### src/rtl/alu_pipe_unit.sv
// alu_pipe_unit: two-stage pipelined integer ALU / branch resolver feeding an in-order result FIFO.
// Optional multiplier for ops 20-23 is built only when ALU_MUL_EN is defined.
module alu_pipe_unit #(
  parameter int unsigned XLEN      = 32,
  parameter int unsigned TAG_W     = 4,
  parameter int unsigned OUT_DEPTH = 4
) (
  input  logic             clk_in,
  input  logic             rst_in,
  input  logic             rdy_in,
  input  logic             flush_in,
  input  logic             in_valid,
  output logic             in_ready,
  input  logic [4:0]       in_op,
  input  logic [XLEN-1:0]  in_a,
  input  logic [XLEN-1:0]  in_b,
  input  logic [XLEN-1:0]  in_imm,
  input  logic             in_use_imm,
  input  logic [XLEN-1:0]  in_pc,
  input  logic             in_c,
  input  logic [TAG_W-1:0] in_tag,
  output logic             out_valid,
  input  logic             out_ready,
  output logic [TAG_W-1:0] out_tag,
  output logic [XLEN-1:0]  out_result,
  output logic             out_taken,
  output logic [XLEN-1:0]  out_target,
  output logic             out_illegal
);

  localparam int unsigned PTR_W = $clog2(OUT_DEPTH);
  localparam int unsigned CNT_W = PTR_W + 1;

  localparam logic [4:0] OP_ADD    = 5'd0;
  localparam logic [4:0] OP_SUB    = 5'd1;
  localparam logic [4:0] OP_AND    = 5'd2;
  localparam logic [4:0] OP_OR     = 5'd3;
  localparam logic [4:0] OP_XOR    = 5'd4;
  localparam logic [4:0] OP_SLL    = 5'd5;
  localparam logic [4:0] OP_SRL    = 5'd6;
  localparam logic [4:0] OP_SRA    = 5'd7;
  localparam logic [4:0] OP_SLT    = 5'd8;
  localparam logic [4:0] OP_SLTU   = 5'd9;
  localparam logic [4:0] OP_BEQ    = 5'd10;
  localparam logic [4:0] OP_BNE    = 5'd11;
  localparam logic [4:0] OP_BLT    = 5'd12;
  localparam logic [4:0] OP_BGE    = 5'd13;
  localparam logic [4:0] OP_BLTU   = 5'd14;
  localparam logic [4:0] OP_BGEU   = 5'd15;
  localparam logic [4:0] OP_JAL    = 5'd16;
  localparam logic [4:0] OP_JALR   = 5'd17;
  localparam logic [4:0] OP_LUI    = 5'd18;
  localparam logic [4:0] OP_AUIPC  = 5'd19;
`ifdef ALU_MUL_EN
  localparam logic [4:0] OP_MUL    = 5'd20;
  localparam logic [4:0] OP_MULH   = 5'd21;
  localparam logic [4:0] OP_MULHSU = 5'd22;
  localparam logic [4:0] OP_MULHU  = 5'd23;
`endif

  typedef struct packed {
    logic [4:0]       op;
    logic [XLEN-1:0]  a;
    logic [XLEN-1:0]  b;
    logic [XLEN-1:0]  imm;
    logic             use_imm;
    logic [XLEN-1:0]  pc;
    logic             c;
    logic [TAG_W-1:0] tag;
  } req_t;

  typedef struct packed {
    logic [TAG_W-1:0] tag;
    logic [XLEN-1:0]  result;
    logic             taken;
    logic [XLEN-1:0]  target;
    logic             illegal;
  } res_t;

  logic             alive_q, alive_d;
  logic             s1_valid_q, s1_valid_d;
  req_t             s1_q, s1_d;
  res_t             mem_q [OUT_DEPTH];
  res_t             mem_d [OUT_DEPTH];
  logic [PTR_W-1:0] wr_ptr_q, wr_ptr_d;
  logic [PTR_W-1:0] rd_ptr_q, rd_ptr_d;
  logic [CNT_W-1:0] count_q, count_d;
  logic             out_valid_q, out_valid_d;
  res_t             head_q, head_d;

  req_t             req_c;
  res_t             res_c;
  logic             in_ready_c;
  logic             accept_c;
  logic             push_c;
  logic             pop_c;
  logic [PTR_W-1:0] rd_nxt_c;
  logic [XLEN-1:0]  opb_c;
  logic [XLEN-1:0]  ilen_c;
  logic [XLEN-1:0]  pc_seq_c;
  logic [XLEN-1:0]  pc_imm_c;
  logic             cond_c;

  // Credit check uses only registered state, so out_ready never reaches in_ready.
  assign in_ready_c = alive_q && rdy_in && !flush_in &&
                      ((count_q + CNT_W'(s1_valid_q)) < CNT_W'(OUT_DEPTH));
  assign accept_c   = in_valid && in_ready_c;
  assign push_c     = s1_valid_q;
  assign pop_c      = out_valid_q && out_ready;
  assign rd_nxt_c   = rd_ptr_q + PTR_W'(1);

  always_comb begin
    req_c         = '0;
    req_c.op      = in_op;
    req_c.a       = in_a;
    req_c.b       = in_b;
    req_c.imm     = in_imm;
    req_c.use_imm = in_use_imm;
    req_c.pc      = in_pc;
    req_c.c       = in_c;
    req_c.tag     = in_tag;
  end

  assign opb_c    = s1_q.use_imm ? s1_q.imm : s1_q.b;
  assign ilen_c   = s1_q.c ? XLEN'(2) : XLEN'(4);
  assign pc_seq_c = s1_q.pc + ilen_c;
  assign pc_imm_c = s1_q.pc + s1_q.imm;

  // Branch condition always compares rs1 against rs2, never the immediate.
  always_comb begin
    cond_c = 1'b0;
    case (s1_q.op)
      OP_BEQ:  cond_c = (s1_q.a == s1_q.b);
      OP_BNE:  cond_c = (s1_q.a != s1_q.b);
      OP_BLT:  cond_c = ($signed(s1_q.a) <  $signed(s1_q.b));
      OP_BGE:  cond_c = ($signed(s1_q.a) >= $signed(s1_q.b));
      OP_BLTU: cond_c = (s1_q.a <  s1_q.b);
      OP_BGEU: cond_c = (s1_q.a >= s1_q.b);
      default: cond_c = 1'b0;
    endcase
  end

`ifdef ALU_MUL_EN
  logic [2*XLEN-1:0] mul_a_c, mul_b_c, mul_p_c;

  // One shared 2*XLEN multiplier; signedness is chosen by operand extension.
  always_comb begin
    mul_a_c = {{XLEN{1'b0}}, s1_q.a};
    mul_b_c = {{XLEN{1'b0}}, s1_q.b};
    if (s1_q.op == OP_MULH || s1_q.op == OP_MULHSU) begin
      mul_a_c = {{XLEN{s1_q.a[XLEN-1]}}, s1_q.a};
    end
    if (s1_q.op == OP_MULH) begin
      mul_b_c = {{XLEN{s1_q.b[XLEN-1]}}, s1_q.b};
    end
  end

  assign mul_p_c = mul_a_c * mul_b_c;
`endif

  // S2 result computation from the S1 register.
  always_comb begin
    res_c     = '0;
    res_c.tag = s1_q.tag;
    case (s1_q.op)
      OP_ADD:  res_c.result = s1_q.a + opb_c;
      OP_SUB:  res_c.result = s1_q.a - opb_c;
      OP_AND:  res_c.result = s1_q.a & opb_c;
      OP_OR:   res_c.result = s1_q.a | opb_c;
      OP_XOR:  res_c.result = s1_q.a ^ opb_c;
      OP_SLL:  res_c.result = s1_q.a << opb_c[4:0];
      OP_SRL:  res_c.result = s1_q.a >> opb_c[4:0];
      OP_SRA:  res_c.result = XLEN'($signed(s1_q.a) >>> opb_c[4:0]);
      OP_SLT:  res_c.result = XLEN'($signed(s1_q.a) < $signed(opb_c));
      OP_SLTU: res_c.result = XLEN'(s1_q.a < opb_c);
      OP_BEQ, OP_BNE, OP_BLT, OP_BGE, OP_BLTU, OP_BGEU: begin
        res_c.taken  = cond_c;
        res_c.target = cond_c ? pc_imm_c : pc_seq_c;
      end
      OP_JAL: begin
        res_c.result = pc_seq_c;
        res_c.taken  = 1'b1;
        res_c.target = pc_imm_c;
      end
      OP_JALR: begin
        res_c.result = pc_seq_c;
        res_c.taken  = 1'b1;
        res_c.target = (s1_q.a + s1_q.imm) & ~XLEN'(1);
      end
      OP_LUI:   res_c.result = s1_q.imm;
      OP_AUIPC: res_c.result = pc_imm_c;
`ifdef ALU_MUL_EN
      OP_MUL:   res_c.result = mul_p_c[XLEN-1:0];
      OP_MULH, OP_MULHSU, OP_MULHU: res_c.result = mul_p_c[2*XLEN-1:XLEN];
`endif
      default:  res_c.illegal = 1'b1;
    endcase
  end

  // Next-state: S1 advance, FIFO push/pop, and registered head tracking.
  always_comb begin
    alive_d     = 1'b1;
    s1_valid_d  = s1_valid_q;
    s1_d        = s1_q;
    wr_ptr_d    = wr_ptr_q;
    rd_ptr_d    = rd_ptr_q;
    count_d     = count_q;
    out_valid_d = out_valid_q;
    head_d      = head_q;
    mem_d       = mem_q;
    if (rdy_in) begin
      if (flush_in) begin
        s1_valid_d  = 1'b0;
        wr_ptr_d    = '0;
        rd_ptr_d    = '0;
        count_d     = '0;
        out_valid_d = 1'b0;
      end else begin
        s1_valid_d = accept_c;
        if (accept_c) begin
          s1_d = req_c;
        end
        if (push_c) begin
          mem_d[wr_ptr_q] = res_c;
          wr_ptr_d        = wr_ptr_q + PTR_W'(1);
        end
        if (pop_c) begin
          rd_ptr_d = rd_nxt_c;
        end
        count_d     = count_q + CNT_W'(push_c) - CNT_W'(pop_c);
        out_valid_d = (count_d != '0);
        // Head holds its last contents whenever the FIFO drains empty.
        if (count_q == '0 && push_c) begin
          head_d = res_c;
        end else if (pop_c && count_q == CNT_W'(1) && push_c) begin
          head_d = res_c;
        end else if (pop_c && count_q > CNT_W'(1)) begin
          head_d = mem_q[rd_nxt_c];
        end
      end
    end
  end

  always_ff @(posedge clk_in or negedge rst_in) begin
    if (!rst_in) begin
      alive_q     <= 1'b0;
      s1_valid_q  <= 1'b0;
      s1_q        <= '0;
      wr_ptr_q    <= '0;
      rd_ptr_q    <= '0;
      count_q     <= '0;
      out_valid_q <= 1'b0;
      head_q      <= '0;
      for (int i = 0; i < int'(OUT_DEPTH); i++) begin
        mem_q[i] <= '0;
      end
    end else begin
      alive_q     <= alive_d;
      s1_valid_q  <= s1_valid_d;
      s1_q        <= s1_d;
      wr_ptr_q    <= wr_ptr_d;
      rd_ptr_q    <= rd_ptr_d;
      count_q     <= count_d;
      out_valid_q <= out_valid_d;
      head_q      <= head_d;
      mem_q       <= mem_d;
    end
  end

  assign in_ready    = in_ready_c;
  assign out_valid   = out_valid_q;
  assign out_tag     = head_q.tag;
  assign out_result  = head_q.result;
  assign out_taken   = head_q.taken;
  assign out_target  = head_q.target;
  assign out_illegal = head_q.illegal;

endmodule

### config.mk
export PLATFORM = ihp-sg13g2
export DESIGN_NAME = alu_pipe_unit
export DESIGN_NICKNAME = d
export VERILOG_FILES = /design/src/rtl/alu_pipe_unit.sv
export SDC_FILE = /design/constraint.sdc
export NUM_CORES = 2
export LEC_CHECK = 0
export ABC_AREA = 0
export BUFFER_PORTS_ARGS = -buffer_cell sg13g2_buf_2
export CAP_MARGIN = 20
export CORE_ASPECT_RATIO = 1.5
export CORE_UTILIZATION = 30
export CTS_CLUSTER_SIZE = 5
export DETAILED_ROUTE_END_ITERATION = 10
export GPL_TIMING_DRIVEN = 0
export MAX_ROUTING_LAYER = Metal4
export SYNTH_ARGS = -nofsm -noshare
export SYNTH_HDL_FRONTEND = slang
export SYNTH_SLANG_ARGS = --single-unit
export TNS_END_PERCENT = 1
### constraint.sdc
create_clock -name clk_in -period 3.4 [get_ports clk_in]
set_input_delay 0.68 -clock clk_in [delete_from_list [all_inputs] [get_ports clk_in]]
set_output_delay 0.68 -clock clk_in [all_outputs]
set_load 0.1 [all_outputs]
### ihp-sg13g2_excerpts/config.mk
# Some lines of ihp-sg13g2/config.mk
# A value set with ?= is a default, which the design's own settings replace.
export DONT_USE_CELLS += \
sg13g2_lgcp_1 \
sg13g2_sighold \
sg13g2_slgcp_1 \
sg13g2_dfrbp_2
export IO_PLACER_V ?= Metal2
export IO_PLACER_H ?= Metal3
export CORE_MARGIN ?= 17.5
export PLACE_DENSITY ?= 0.65
export MIN_ROUTING_LAYER    ?= Metal2
export MAX_ROUTING_LAYER    ?= Metal5
### ihp-sg13g2_excerpts/tech.lef
# Some lines of ihp-sg13g2/lef/sg13g2_tech.lef
LAYER Metal1
  TYPE ROUTING ;
  DIRECTION HORIZONTAL ;
  PITCH 0.42 ;
  WIDTH 0.16 ;
END Metal1
LAYER Metal2
  TYPE ROUTING ;
  DIRECTION VERTICAL ;
  PITCH 0.48 ;
  WIDTH 0.20 ;
END Metal2
LAYER Metal3
  TYPE ROUTING ;
  DIRECTION HORIZONTAL ;
  PITCH 0.42 ;
  WIDTH 0.20 ;
END Metal3
LAYER Metal4
  TYPE ROUTING ;
  DIRECTION VERTICAL ;
  PITCH 0.48 ;
  WIDTH 0.20 ;
END Metal4
LAYER Metal5
  TYPE ROUTING ;
  DIRECTION HORIZONTAL ;
  PITCH 0.42 ;
  WIDTH 0.20 ;
END Metal5
# Some lines of ihp-sg13g2/lef/sg13g2_stdcell.lef
SITE CoreSite
  CLASS CORE ;
  SIZE 0.48 BY 3.78 ;
END CoreSite
### ihp-sg13g2_excerpts/setRC.tcl
# Some lines of ihp-sg13g2/setRC.tcl
# Resistance in kohm and capacitance in pF, per um of wire. Final timing uses extracted values instead.
set_layer_rc -layer Metal2 -resistance 2.53519E-03 -capacitance 1.69121E-04
set_layer_rc -layer Metal3 -resistance 1.54329E-03 -capacitance 1.82832E-04
set_layer_rc -layer Metal4 -resistance 6.31424E-04 -capacitance 1.66454E-04
set_layer_rc -layer Metal5 -resistance 6.84051E-04 -capacitance 8.57431E-05
set_wire_rc -signal -resistance 2.07259E-03 -capacitance 1.73072E-04
set_wire_rc -clock -resistance 2.48603E-03 -capacitance 1.44812E-04
### ihp-sg13g2_excerpts/cells.lib
/* Excerpt of the cell library that the flow read, with its values unchanged. It holds, for a
   selection of cell families, the type with the most total area after synthesis. It also covers
   part of the worst setup path after layout. Delay tables are given for some arcs of that path, cut
   to the rows and columns near its slews and loads. Of an arc's conditions, only those that set its
   delay on the path are kept. The other tables are samples, cut to their first index points.
   Everything else is left out. */
/* ihp-sg13g2/lib/sg13g2_stdcell_typ_1p20V_25C.lib */
library (sg13g2_stdcell_typ_1p20V_25C) {
  delay_model : table_lookup;
  capacitive_load_unit (1,pf);
  leakage_power_unit : "1pW";
  time_unit : "1ns";
  voltage_unit : "1V";
  input_threshold_pct_fall : 50;
  input_threshold_pct_rise : 50;
  nom_temperature : 25;
  nom_voltage : 1.2;
  output_threshold_pct_fall : 50;
  output_threshold_pct_rise : 50;
  slew_lower_threshold_pct_fall : 20;
  slew_lower_threshold_pct_rise : 20;
  slew_upper_threshold_pct_fall : 80;
  slew_upper_threshold_pct_rise : 80;
  operating_conditions (sg13g2_stdcell_typ_1p20V_25C) {
    process : 1;
    temperature : 25;
    voltage : 1.2;
  }
  power_lut_template (POWER_7x7ds1) {
    variable_1 : input_transition_time;
    variable_2 : total_output_net_capacitance;
  }
  lu_table_template (TIMING_DELAY_7x7ds1) {
    variable_1 : input_net_transition;
    variable_2 : total_output_net_capacitance;
  }
  power_lut_template (passive_POWER_7x1ds1) {
    variable_1 : input_transition_time;
  }
  cell (sg13g2_a21oi_1) {
    area : 9.072;
    cell_leakage_power : 114.477;
    pin (Y) {
      direction : "output";
      function : "!((A1*A2)+B1)";
    }
    pin (A1) {
      direction : "input";
      capacitance : 0.00301392;
      rise_capacitance : 0.00298592;
      fall_capacitance : 0.00304192;
    }
    pin (A2) {
      direction : "input";
      capacitance : 0.00304949;
      rise_capacitance : 0.00309582;
      fall_capacitance : 0.00300316;
    }
    pin (B1) {
      direction : "input";
      capacitance : 0.00287829;
      rise_capacitance : 0.0029488;
      fall_capacitance : 0.00280779;
    }
  }
  cell (sg13g2_a21oi_2) {
    area : 14.5152;
    pin (Y) {
      direction : "output";
      function : "!((A1*A2)+B1)";
      timing () {
        related_pin : "B1";
        timing_sense : negative_unate;
        timing_type : combinational;
        when : "(A1 * !A2)";
        cell_rise (TIMING_DELAY_7x7ds1) {
          index_1 ("0.0186, 0.0966, 0.174");
          index_2 ("0.001, 0.0468");
          values ( \
            "0.0401992, 0.177198", \
            "0.0660543, 0.212434", \
            "0.0811689, 0.246335" \
          );
        }
      }
    }
    pin (A1) {
      direction : "input";
      capacitance : 0.00581304;
      rise_capacitance : 0.00575811;
      fall_capacitance : 0.00586796;
    }
    pin (A2) {
      direction : "input";
      capacitance : 0.00608028;
      rise_capacitance : 0.00617136;
      fall_capacitance : 0.0059892;
    }
    pin (B1) {
      direction : "input";
      capacitance : 0.00564011;
      rise_capacitance : 0.00578165;
      fall_capacitance : 0.00549856;
    }
  }
  cell (sg13g2_buf_2) {
    area : 9.072;
    pin (X) {
      direction : "output";
      function : "A";
      timing () {
        related_pin : "A";
        timing_sense : positive_unate;
        timing_type : combinational;
        cell_fall (TIMING_DELAY_7x7ds1) {
          index_1 ("0.0186, 0.0966");
          index_2 ("0.001, 0.0468");
          values ( \
            "0.0610477, 0.122568", \
            "0.0973287, 0.160149" \
          );
        }
      }
    }
    pin (A) {
      direction : "input";
      capacitance : 0.00261926;
      rise_capacitance : 0.002663;
      fall_capacitance : 0.00257552;
    }
  }
  cell (sg13g2_dfrbpq_1) {
    area : 48.9888;
    cell_leakage_power : 510.516;
    pin (Q) {
      direction : "output";
      function : "IQ";
    }
    pin (CLK) {
      direction : "input";
      capacitance : 0.00276968;
      rise_capacitance : 0.00296935;
      fall_capacitance : 0.00253673;
      internal_power () {
        rise_power (passive_POWER_7x1ds1) {
          index_1 ("0.0186, 0.0966, 0.174");
          values ( \
            "0.0110468, 0.0106605, 0.0106869" \
          );
        }
      }
    }
    pin (D) {
      direction : "input";
      capacitance : 0.00141962;
      rise_capacitance : 0.00140953;
      fall_capacitance : 0.00142972;
    }
    pin (RESET_B) {
      direction : "input";
      capacitance : 0.00508666;
      rise_capacitance : 0.00509659;
      fall_capacitance : 0.00507838;
    }
    ff (IQ,IQN) {
      clear : "RESET_B'";
      clocked_on : "CLK";
      next_state : "D";
    }
  }
  cell (sg13g2_dfrbpq_2) {
    area : 50.8032;
    pin (Q) {
      direction : "output";
      function : "IQ";
      timing () {
        related_pin : "CLK";
        timing_sense : non_unate;
        timing_type : rising_edge;
        cell_fall (TIMING_DELAY_7x7ds1) {
          index_1 ("0.0186, 0.0966, 0.174");
          index_2 ("0.001, 0.0468");
          values ( \
            "0.166796, 0.229169", \
            "0.204373, 0.266674", \
            "0.229688, 0.291984" \
          );
        }
      }
    }
    pin (CLK) {
      direction : "input";
      capacitance : 0.00277906;
      rise_capacitance : 0.00297907;
      fall_capacitance : 0.00254571;
    }
    pin (D) {
      direction : "input";
      capacitance : 0.00142328;
      rise_capacitance : 0.00141333;
      fall_capacitance : 0.00143324;
    }
    pin (RESET_B) {
      direction : "input";
      capacitance : 0.00513072;
      rise_capacitance : 0.00514108;
      fall_capacitance : 0.00512209;
    }
    ff (IQ,IQN) {
      clear : "RESET_B'";
      clocked_on : "CLK";
      next_state : "D";
    }
  }
  cell (sg13g2_mux2_1) {
    area : 18.144;
    cell_leakage_power : 246.339;
    pin (X) {
      direction : "output";
      function : "(!S*A0)+(S*A1)";
      timing () {
        related_pin : "S";
        timing_sense : negative_unate;
        timing_type : combinational;
        when : "(A0 * !A1)";
        cell_rise (TIMING_DELAY_7x7ds1) {
          index_1 ("0.0186, 0.0966");
          index_2 ("0.001, 0.0234");
          values ( \
            "0.115562, 0.184804", \
            "0.148863, 0.218209" \
          );
        }
      }
      internal_power () {
        related_pin : "S";
        rise_power (POWER_7x7ds1) {
          index_1 ("0.0186, 0.0966");
          index_2 ("0.001, 0.0234, 0.039");
          values ( \
            "0.00907677, 0.00945737, 0.00948487", \
            "0.00898543, 0.00934673, 0.00940513" \
          );
        }
      }
    }
    pin (A0) {
      direction : "input";
      capacitance : 0.00278055;
      rise_capacitance : 0.00282301;
      fall_capacitance : 0.00273808;
    }
    pin (A1) {
      direction : "input";
      capacitance : 0.00288461;
      rise_capacitance : 0.0029269;
      fall_capacitance : 0.00284232;
    }
    pin (S) {
      direction : "input";
      capacitance : 0.00505031;
      rise_capacitance : 0.00509659;
      fall_capacitance : 0.00500403;
    }
  }
  cell (sg13g2_nor2_2) {
    area : 10.8864;
    pin (Y) {
      direction : "output";
      function : "!(A+B)";
      timing () {
        related_pin : "B";
        timing_sense : negative_unate;
        timing_type : combinational;
        cell_fall (TIMING_DELAY_7x7ds1) {
          index_1 ("0.0966, 0.174");
          index_2 ("0.001, 0.0234");
          values ( \
            "0.0386333, 0.0870498", \
            "0.0485818, 0.112864" \
          );
        }
      }
    }
    pin (A) {
      direction : "input";
      capacitance : 0.00580332;
      rise_capacitance : 0.0057576;
      fall_capacitance : 0.00584904;
    }
    pin (B) {
      direction : "input";
      capacitance : 0.00560432;
      rise_capacitance : 0.00575112;
      fall_capacitance : 0.00545751;
    }
  }
  cell (sg13g2_o21ai_1) {
    area : 9.072;
    cell_leakage_power : 126.64;
    pin (Y) {
      direction : "output";
      function : "!((A1+A2)*B1)";
      timing () {
        related_pin : "A2";
        timing_sense : negative_unate;
        timing_type : combinational;
        cell_fall (TIMING_DELAY_7x7ds1) {
          index_1 ("0.0966, 0.174, 0.3294");
          index_2 ("0.001, 0.0234, 0.039");
          values ( \
            "0.0625656, 0.168741, 0.233757", \
            "0.0752713, 0.197652, 0.26575", \
            "0.0903018, 0.244209, 0.320506" \
          );
        }
      }
    }
    pin (A1) {
      direction : "input";
      capacitance : 0.00337155;
      rise_capacitance : 0.00346418;
      fall_capacitance : 0.00327892;
    }
    pin (A2) {
      direction : "input";
      capacitance : 0.0033406;
      rise_capacitance : 0.00352754;
      fall_capacitance : 0.00315366;
    }
    pin (B1) {
      direction : "input";
      capacitance : 0.00320963;
      rise_capacitance : 0.00329962;
      fall_capacitance : 0.00311964;
    }
  }
  cell (sg13g2_xnor2_1) {
    area : 14.5152;
    pin (Y) {
      direction : "output";
      function : "!(A^B)";
      timing () {
        related_pin : "A";
        timing_sense : non_unate;
        timing_type : combinational;
        cell_fall (TIMING_DELAY_7x7ds1) {
          index_1 ("0.0186, 0.0966, 0.174, 0.3294");
          index_2 ("0.001, 0.0234, 0.039");
          values ( \
            "0.0484446, 0.143705, 0.208369", \
            "0.0771565, 0.180533, 0.245791", \
            "0.0959418, 0.212407, 0.280224", \
            "0.121883, 0.265173, 0.340749" \
          );
        }
      }
    }
    pin (A) {
      direction : "input";
      capacitance : 0.00562179;
      rise_capacitance : 0.00565498;
      fall_capacitance : 0.0055886;
    }
    pin (B) {
      direction : "input";
      capacitance : 0.00508831;
      rise_capacitance : 0.00510961;
      fall_capacitance : 0.00506701;
    }
  }
}
; Cells and area after synthesis, for the excerpt's cell types
[synth_cell_usage]
columns = cell, count, total_area_um2
row1 = dfrbpq_1, 499, 24445.4
row2 = mux2_1, 320, 5806.1
row3 = a21oi_1, 485, 4399.9
row4 = o21ai_1, 417, 3783.0
row5 = xnor2_1, 150, 2177.3
row6 = buf_2, 67, 607.8
row7 = a21oi_2, 8, 116.1
row8 = nor2_2, 4, 43.5
row9 = types not in the excerpt (32), 2433, 23403.5
row10 = all cells, 4383, 64782.7

; Worst setup path after layout, arc by arc
; Loads are pin plus wire capacitance. Wire resistance can move a delay away from a plain table lookup.
[layout_path_start]
path_type = flip-flop to flip-flop
launch_clock_arrival_ns = 0.3545
[layout_path_arcs]
columns = cell, pins, edges, wire_delay_in_ns, in_slew_ns, fanout, load_pF, cell_delay_ns
row1 = dfrbpq_2, CLK -> Q, rise -> fall, 0.0000, 0.0262, 2, 0.0236, 0.2009
row2 = buf_16, A -> X, fall -> fall, 0.0005, 0.0488, 7, 0.0470, 0.0855
row3 = mux2_1, S -> X, fall -> rise, 0.0011, 0.0253, 2, 0.0175, 0.1692
row4 = buf_8, A -> X, rise -> rise, 0.0004, 0.0856, 5, 0.0347, 0.1014
row5 = nand3_1, B -> Y, rise -> fall, 0.0005, 0.0325, 2, 0.0122, 0.1265
row6 = buf_1, A -> X, fall -> fall, 0.0002, 0.1277, 1, 0.0033, 0.0993
row7 = buf_2, A -> X, fall -> fall, 0.0000, 0.0243, 1, 0.0067, 0.0713
row8 = buf_2, A -> X, fall -> fall, 0.0001, 0.0236, 1, 0.0054, 0.0693
row9 = buf_2, A -> X, fall -> fall, 0.0001, 0.0220, 1, 0.0051, 0.0681
row10 = buf_2, A -> X, fall -> fall, 0.0000, 0.0215, 1, 0.0046, 0.0672
row11 = buf_1, A -> X, fall -> fall, 0.0000, 0.0208, 1, 0.0063, 0.0666
row12 = buf_1, A -> X, fall -> fall, 0.0001, 0.0287, 1, 0.0052, 0.0672
row13 = [15 not listed], --, --, --, --, --, --, --
row14 = buf_2, A -> X, fall -> fall, 0.0001, 0.0235, 1, 0.0050, 0.0686
row15 = buf_1, A -> X, fall -> fall, 0.0001, 0.0213, 1, 0.0050, 0.0637
row16 = buf_1, A -> X, fall -> fall, 0.0000, 0.0252, 1, 0.0073, 0.0710
row17 = and2_2, A -> X, fall -> fall, 0.0001, 0.0318, 2, 0.0257, 0.1103
row18 = o21ai_1, A2 -> Y, fall -> rise, 0.0010, 0.0545, 1, 0.0081, 0.1228
row19 = xnor2_1, A -> Y, rise -> fall, 0.0001, 0.1247, 1, 0.0104, 0.1291
row20 = a221oi_1, A1 -> Y, fall -> rise, 0.0001, 0.0851, 1, 0.0243, 0.3413
row21 = o21ai_1, B1 -> Y, rise -> fall, 0.0008, 0.3639, 1, 0.0069, 0.1259
row22 = a21oi_2, B1 -> Y, fall -> rise, 0.0001, 0.1016, 4, 0.0316, 0.1651
row23 = nor2_2, B -> Y, rise -> fall, 0.0011, 0.1582, 1, 0.0075, 0.0642
row24 = a21oi_2, B1 -> Y, fall -> rise, 0.0001, 0.0671, 1, 0.0200, 0.1154
row25 = o21ai_1, A2 -> Y, rise -> fall, 0.0006, 0.1138, 1, 0.0018, 0.0692
[layout_capture]
arrival_ns = 4.0427
required_ns = 3.6222
setup_slack_ns = -0.4206

==> flow_summary.json <==
{
  "overflow": 0,
  "final-hold-violation-count": 0,
  "fin_cells": 5257,
  "ys.flop_type": "dfrbpq_1",
  "ir_drop_mv": 9.52,
  "cts-root-buf": "buf_16",
  "p_leak_nw": 9020,
  "max_freq_mhz": 262,
  "netlist_instances": 4383,
  "io_pins": 217,
  "final.period_utilization": 1.12,
  "yosysTopAreaCell": "dfrbpq_1",
  "drtIter0Drc": 4790,
  "switching_share": 0.400,
  "yosysTopAreaCellShare": 0.377,
  "initial_core_util": 0.302,
  "worst_slack_ns": -0.421,
  "cts_num_sinks": 499,
  "p_clk_frac": 0.197,
  "syn_area_um2": 64800,
  "grt-busiest-layer": "Metal2",
  "slowest_stage": "a221oi_1",
  "io_buffers": 214,
  "grt_pass1_vias": 36300,
  "ctsHtreeMaxLevel": 4,
  "finalSetupViolCount": 128,
  "synth_seq_cells": 499,
  "yosysUniqueCellTypes": 40,
  "arrival_ns": 4.04,
  "final_common_cell": "buf_1",
  "period_minus_slack_ns": 3.82,
  "internal_power_mw": 23.6,
  "synth_fp_nets": 4528,
  "die_w_um": 414,
  "critPathKind": "reg2reg",
  "grtUsagemetal3": 0.152,
  "fp.dieArea_um2": 250000,
  "worstSetupEndpointType": "register",
  "wl_per_cell_um": 46.4,
  "grt_max_degree": 17,
  "antenna_found_initial": 2,
  "gp_congestion": 0.848,
  "combPwrFrac": 0.529,
  "via_per_inst": 7.64,
  "insertion_delay_ns": 0.36,
  "dpl.hpwl_um": 200000,
  "rsz0062_at_grt": "yes",
  "cts_buffers": 117,
  "max-slew-margin-rel": 0.717,
  "cts_tree": "done",
  "clockBufferDepth": 3,
  "metal3WireLength_um": 86400,
  "use_metal4": 0.0481,
  "avgSynthCellArea_um2": 14.8,
  "worstPathRequired_ns": 3.62,
  "p_sw_mw": 15.7,
  "die_h_um": 604,
  "core_um2": 215000,
  "metal2_usage": 0.309,
  "nNetsFinal": 5389,
  "worstMarginPinSlew_ns": 0.710,
  "final_cell_mix": "buf_1, dfrbpq_1, nor2_1",
  "crit_path_frequent_cell": "buf_1",
  "wl_metal4_um": 45400,
  "layout-drive-gt1-share": 0.148,
  "synth_area_leaders": "dfrbpq_1, mux2_1, a21oi_1, o21ai_1, nor2_1",
  "hold_buffers": 0,
  "synth_seq_area_share": 0.377,
  "maxCapViolCount": 0,
  "placed_cells": 4994,
  "drc": 0,
  "dr_total_vias": 40200,
  "wl_metal2_um": 112000,
  "areaGrowthSynthToFinish_pct": 21.1,
  "drt.antenna.violating_nets": 0,
  "ys_warn_count": 1,
  "p_per_area_nw_per_um2": 501,
  "maxSlewViolCount": 0,
  "p_seq_frac": 0.273,
  "grt_pass1_wl_um": 330000,
  "clkTransAtPathRegs_ns": 0.03,
  "cp_max_fo": 7,
  "failed_checks": "fanout limit, setup timing",
  "timing.hold.ws_ns": 0.277,
  "wl_um": 244000,
  "finClkSkew_ns": 0.0185,
  "dr.pass1.iters": 6,
  "cp-start-kind": "register",
  "drv_fanout": 1,
  "hold_class": "reg2reg",
  "critPathMaxStageDelay_ns": 0.34,
  "fp-row-count": 150,
  "nWellTaps": 0,
  "status": "finished with violations",
  "grt_use_total": 0.168
}
## final timing paths
path	start	endpoint	slack (ns)	depth (start not counted)
worst min register to register	out_tag[2]	out_tag[2]	0.28	2
worst min-delay path	out_tag[2]	out_tag[2]	0.28	2
min in group asynchronous	rst_in	s1_q[110]	1.10	3
worst max register to register	s1_q[37]	out_result[2]	-0.42	38
worst max-delay path	s1_q[37]	out_result[2]	-0.42	38
max in group asynchronous	rst_in	mem_q[144]	1.22	7
## what timing repair did
| action | CTS | global route |
|---|---|---|
| pin swaps | 79 | 87 |
| endpoints found under the setup margin | 321 | 320 |
| resized for setup | 227 | 207 |
| setup buffers | 133 | 24 |
## routing by layer
metal   vias to the layer above  part of all wire
Metal1                    17300                 -
Metal2                    19200              0.46
Metal3                     3642              0.35
Metal4                        0              0.19
Metal5                        -                 0
## sequential cells by signal, indices dropped and copies added, names as in the netlist
register / flops
s1_q: 135
push_c: 1
out_result: 32
out_tag: 4
out_illegal: 1
wr_ptr_q: 2
out_target: 32
out_taken: 1
out_valid: 1
rd_ptr_q: 2
res_c: 4
mem_q: 280
alive_q: 1
count_q: 3
## through the flow
step | setup slack (ns) | util | setup TNS, ns | area, um^2 | power [mW]
finish | -0.421 | 0.365 | -18.94 | 78500 | 39.4
global route | -0.549 | 0.365 | -39.59 | 78500 | 40.6
CTS | -0.140 | 0.361 | -6.22 | 77400 | 37.8
global placement | -4.16 | 0.311 | -1829.78 | 66700 | 28.3
floorplan | 0.413 | - | 0 | 64800 | 22.8
detailed placement | -2.27 | 0.324 | -415.10 | 69600 | 29.1
## final cells by class
type                    instances  area [um^2]
multi-input cells            3186        35600
clock buffers                 129         5850
clock inverters                 1         5.44
flip-flops and latches        499        24500
repair buffers                752         6850
inverters                     120          670
fillers                     13600       136000
diodes                          2         10.9
plain buffers                 567         5050
tie cells                       1         7.26
## synth_stat cells, types with 29 or more instances
cell	count
buf_1	479
nor3_1	73
or2_1	46
nor2b_1	40
mux4_1	76
nand3_1	76
and2_1	79
dfrbpq_1	499
nor4_1	29
xor2_1	69
a221oi_1	133
xnor2_1	150
nor2_1	505
nand2b_1	47
o21ai_1	417
a21o_1	77
a22oi_1	59
a21oi_1	485
nand2_1	415
buf_2	67
mux2_1	320
inv_1	119
## power by group through the flow
stage	Sequential (mW)	Clock, mW	Combinational (mW)
finish	10.8	7.77	20.8
global route	10.9	8.00	21.7
CTS	10.7	7.76	19.3
global placement	10.9	0	17.4
detailed placement	10.8	0	18.4
floorplan	11.5	0	11.4
## critical path, delay by kind of cell (launching register included)
kind / cells / cell delay, ns
AO/OA/AOI/OAI: 6 / 0.95
AND/OR/NAND/NOR: 3 / 0.30
flip-flops: 1 / 0.20
buffers and inverters: 27 / 1.96
multiplexers: 1 / 0.17
XOR/XNOR: 1 / 0.13
## cells by family (layout without fill, tap and decap cells)
family / Yosys count / in the layout / share of synthesized area
AOI/OAI and AO/OA: 1180 / 1180 / 0.183
xor gates and xnor gates: 219 / 219 / 0.0491
buffers and inverters: 697 / 1569 / 0.0820
DFF: 499 / 499 / 0.377
muxes: 396 / 396 / 0.134
other: 1 / 3 / 0.000112
and+or+nand+nor: 1391 / 1391 / 0.174
Note: power is estimated with default switching activity, not from simulation.
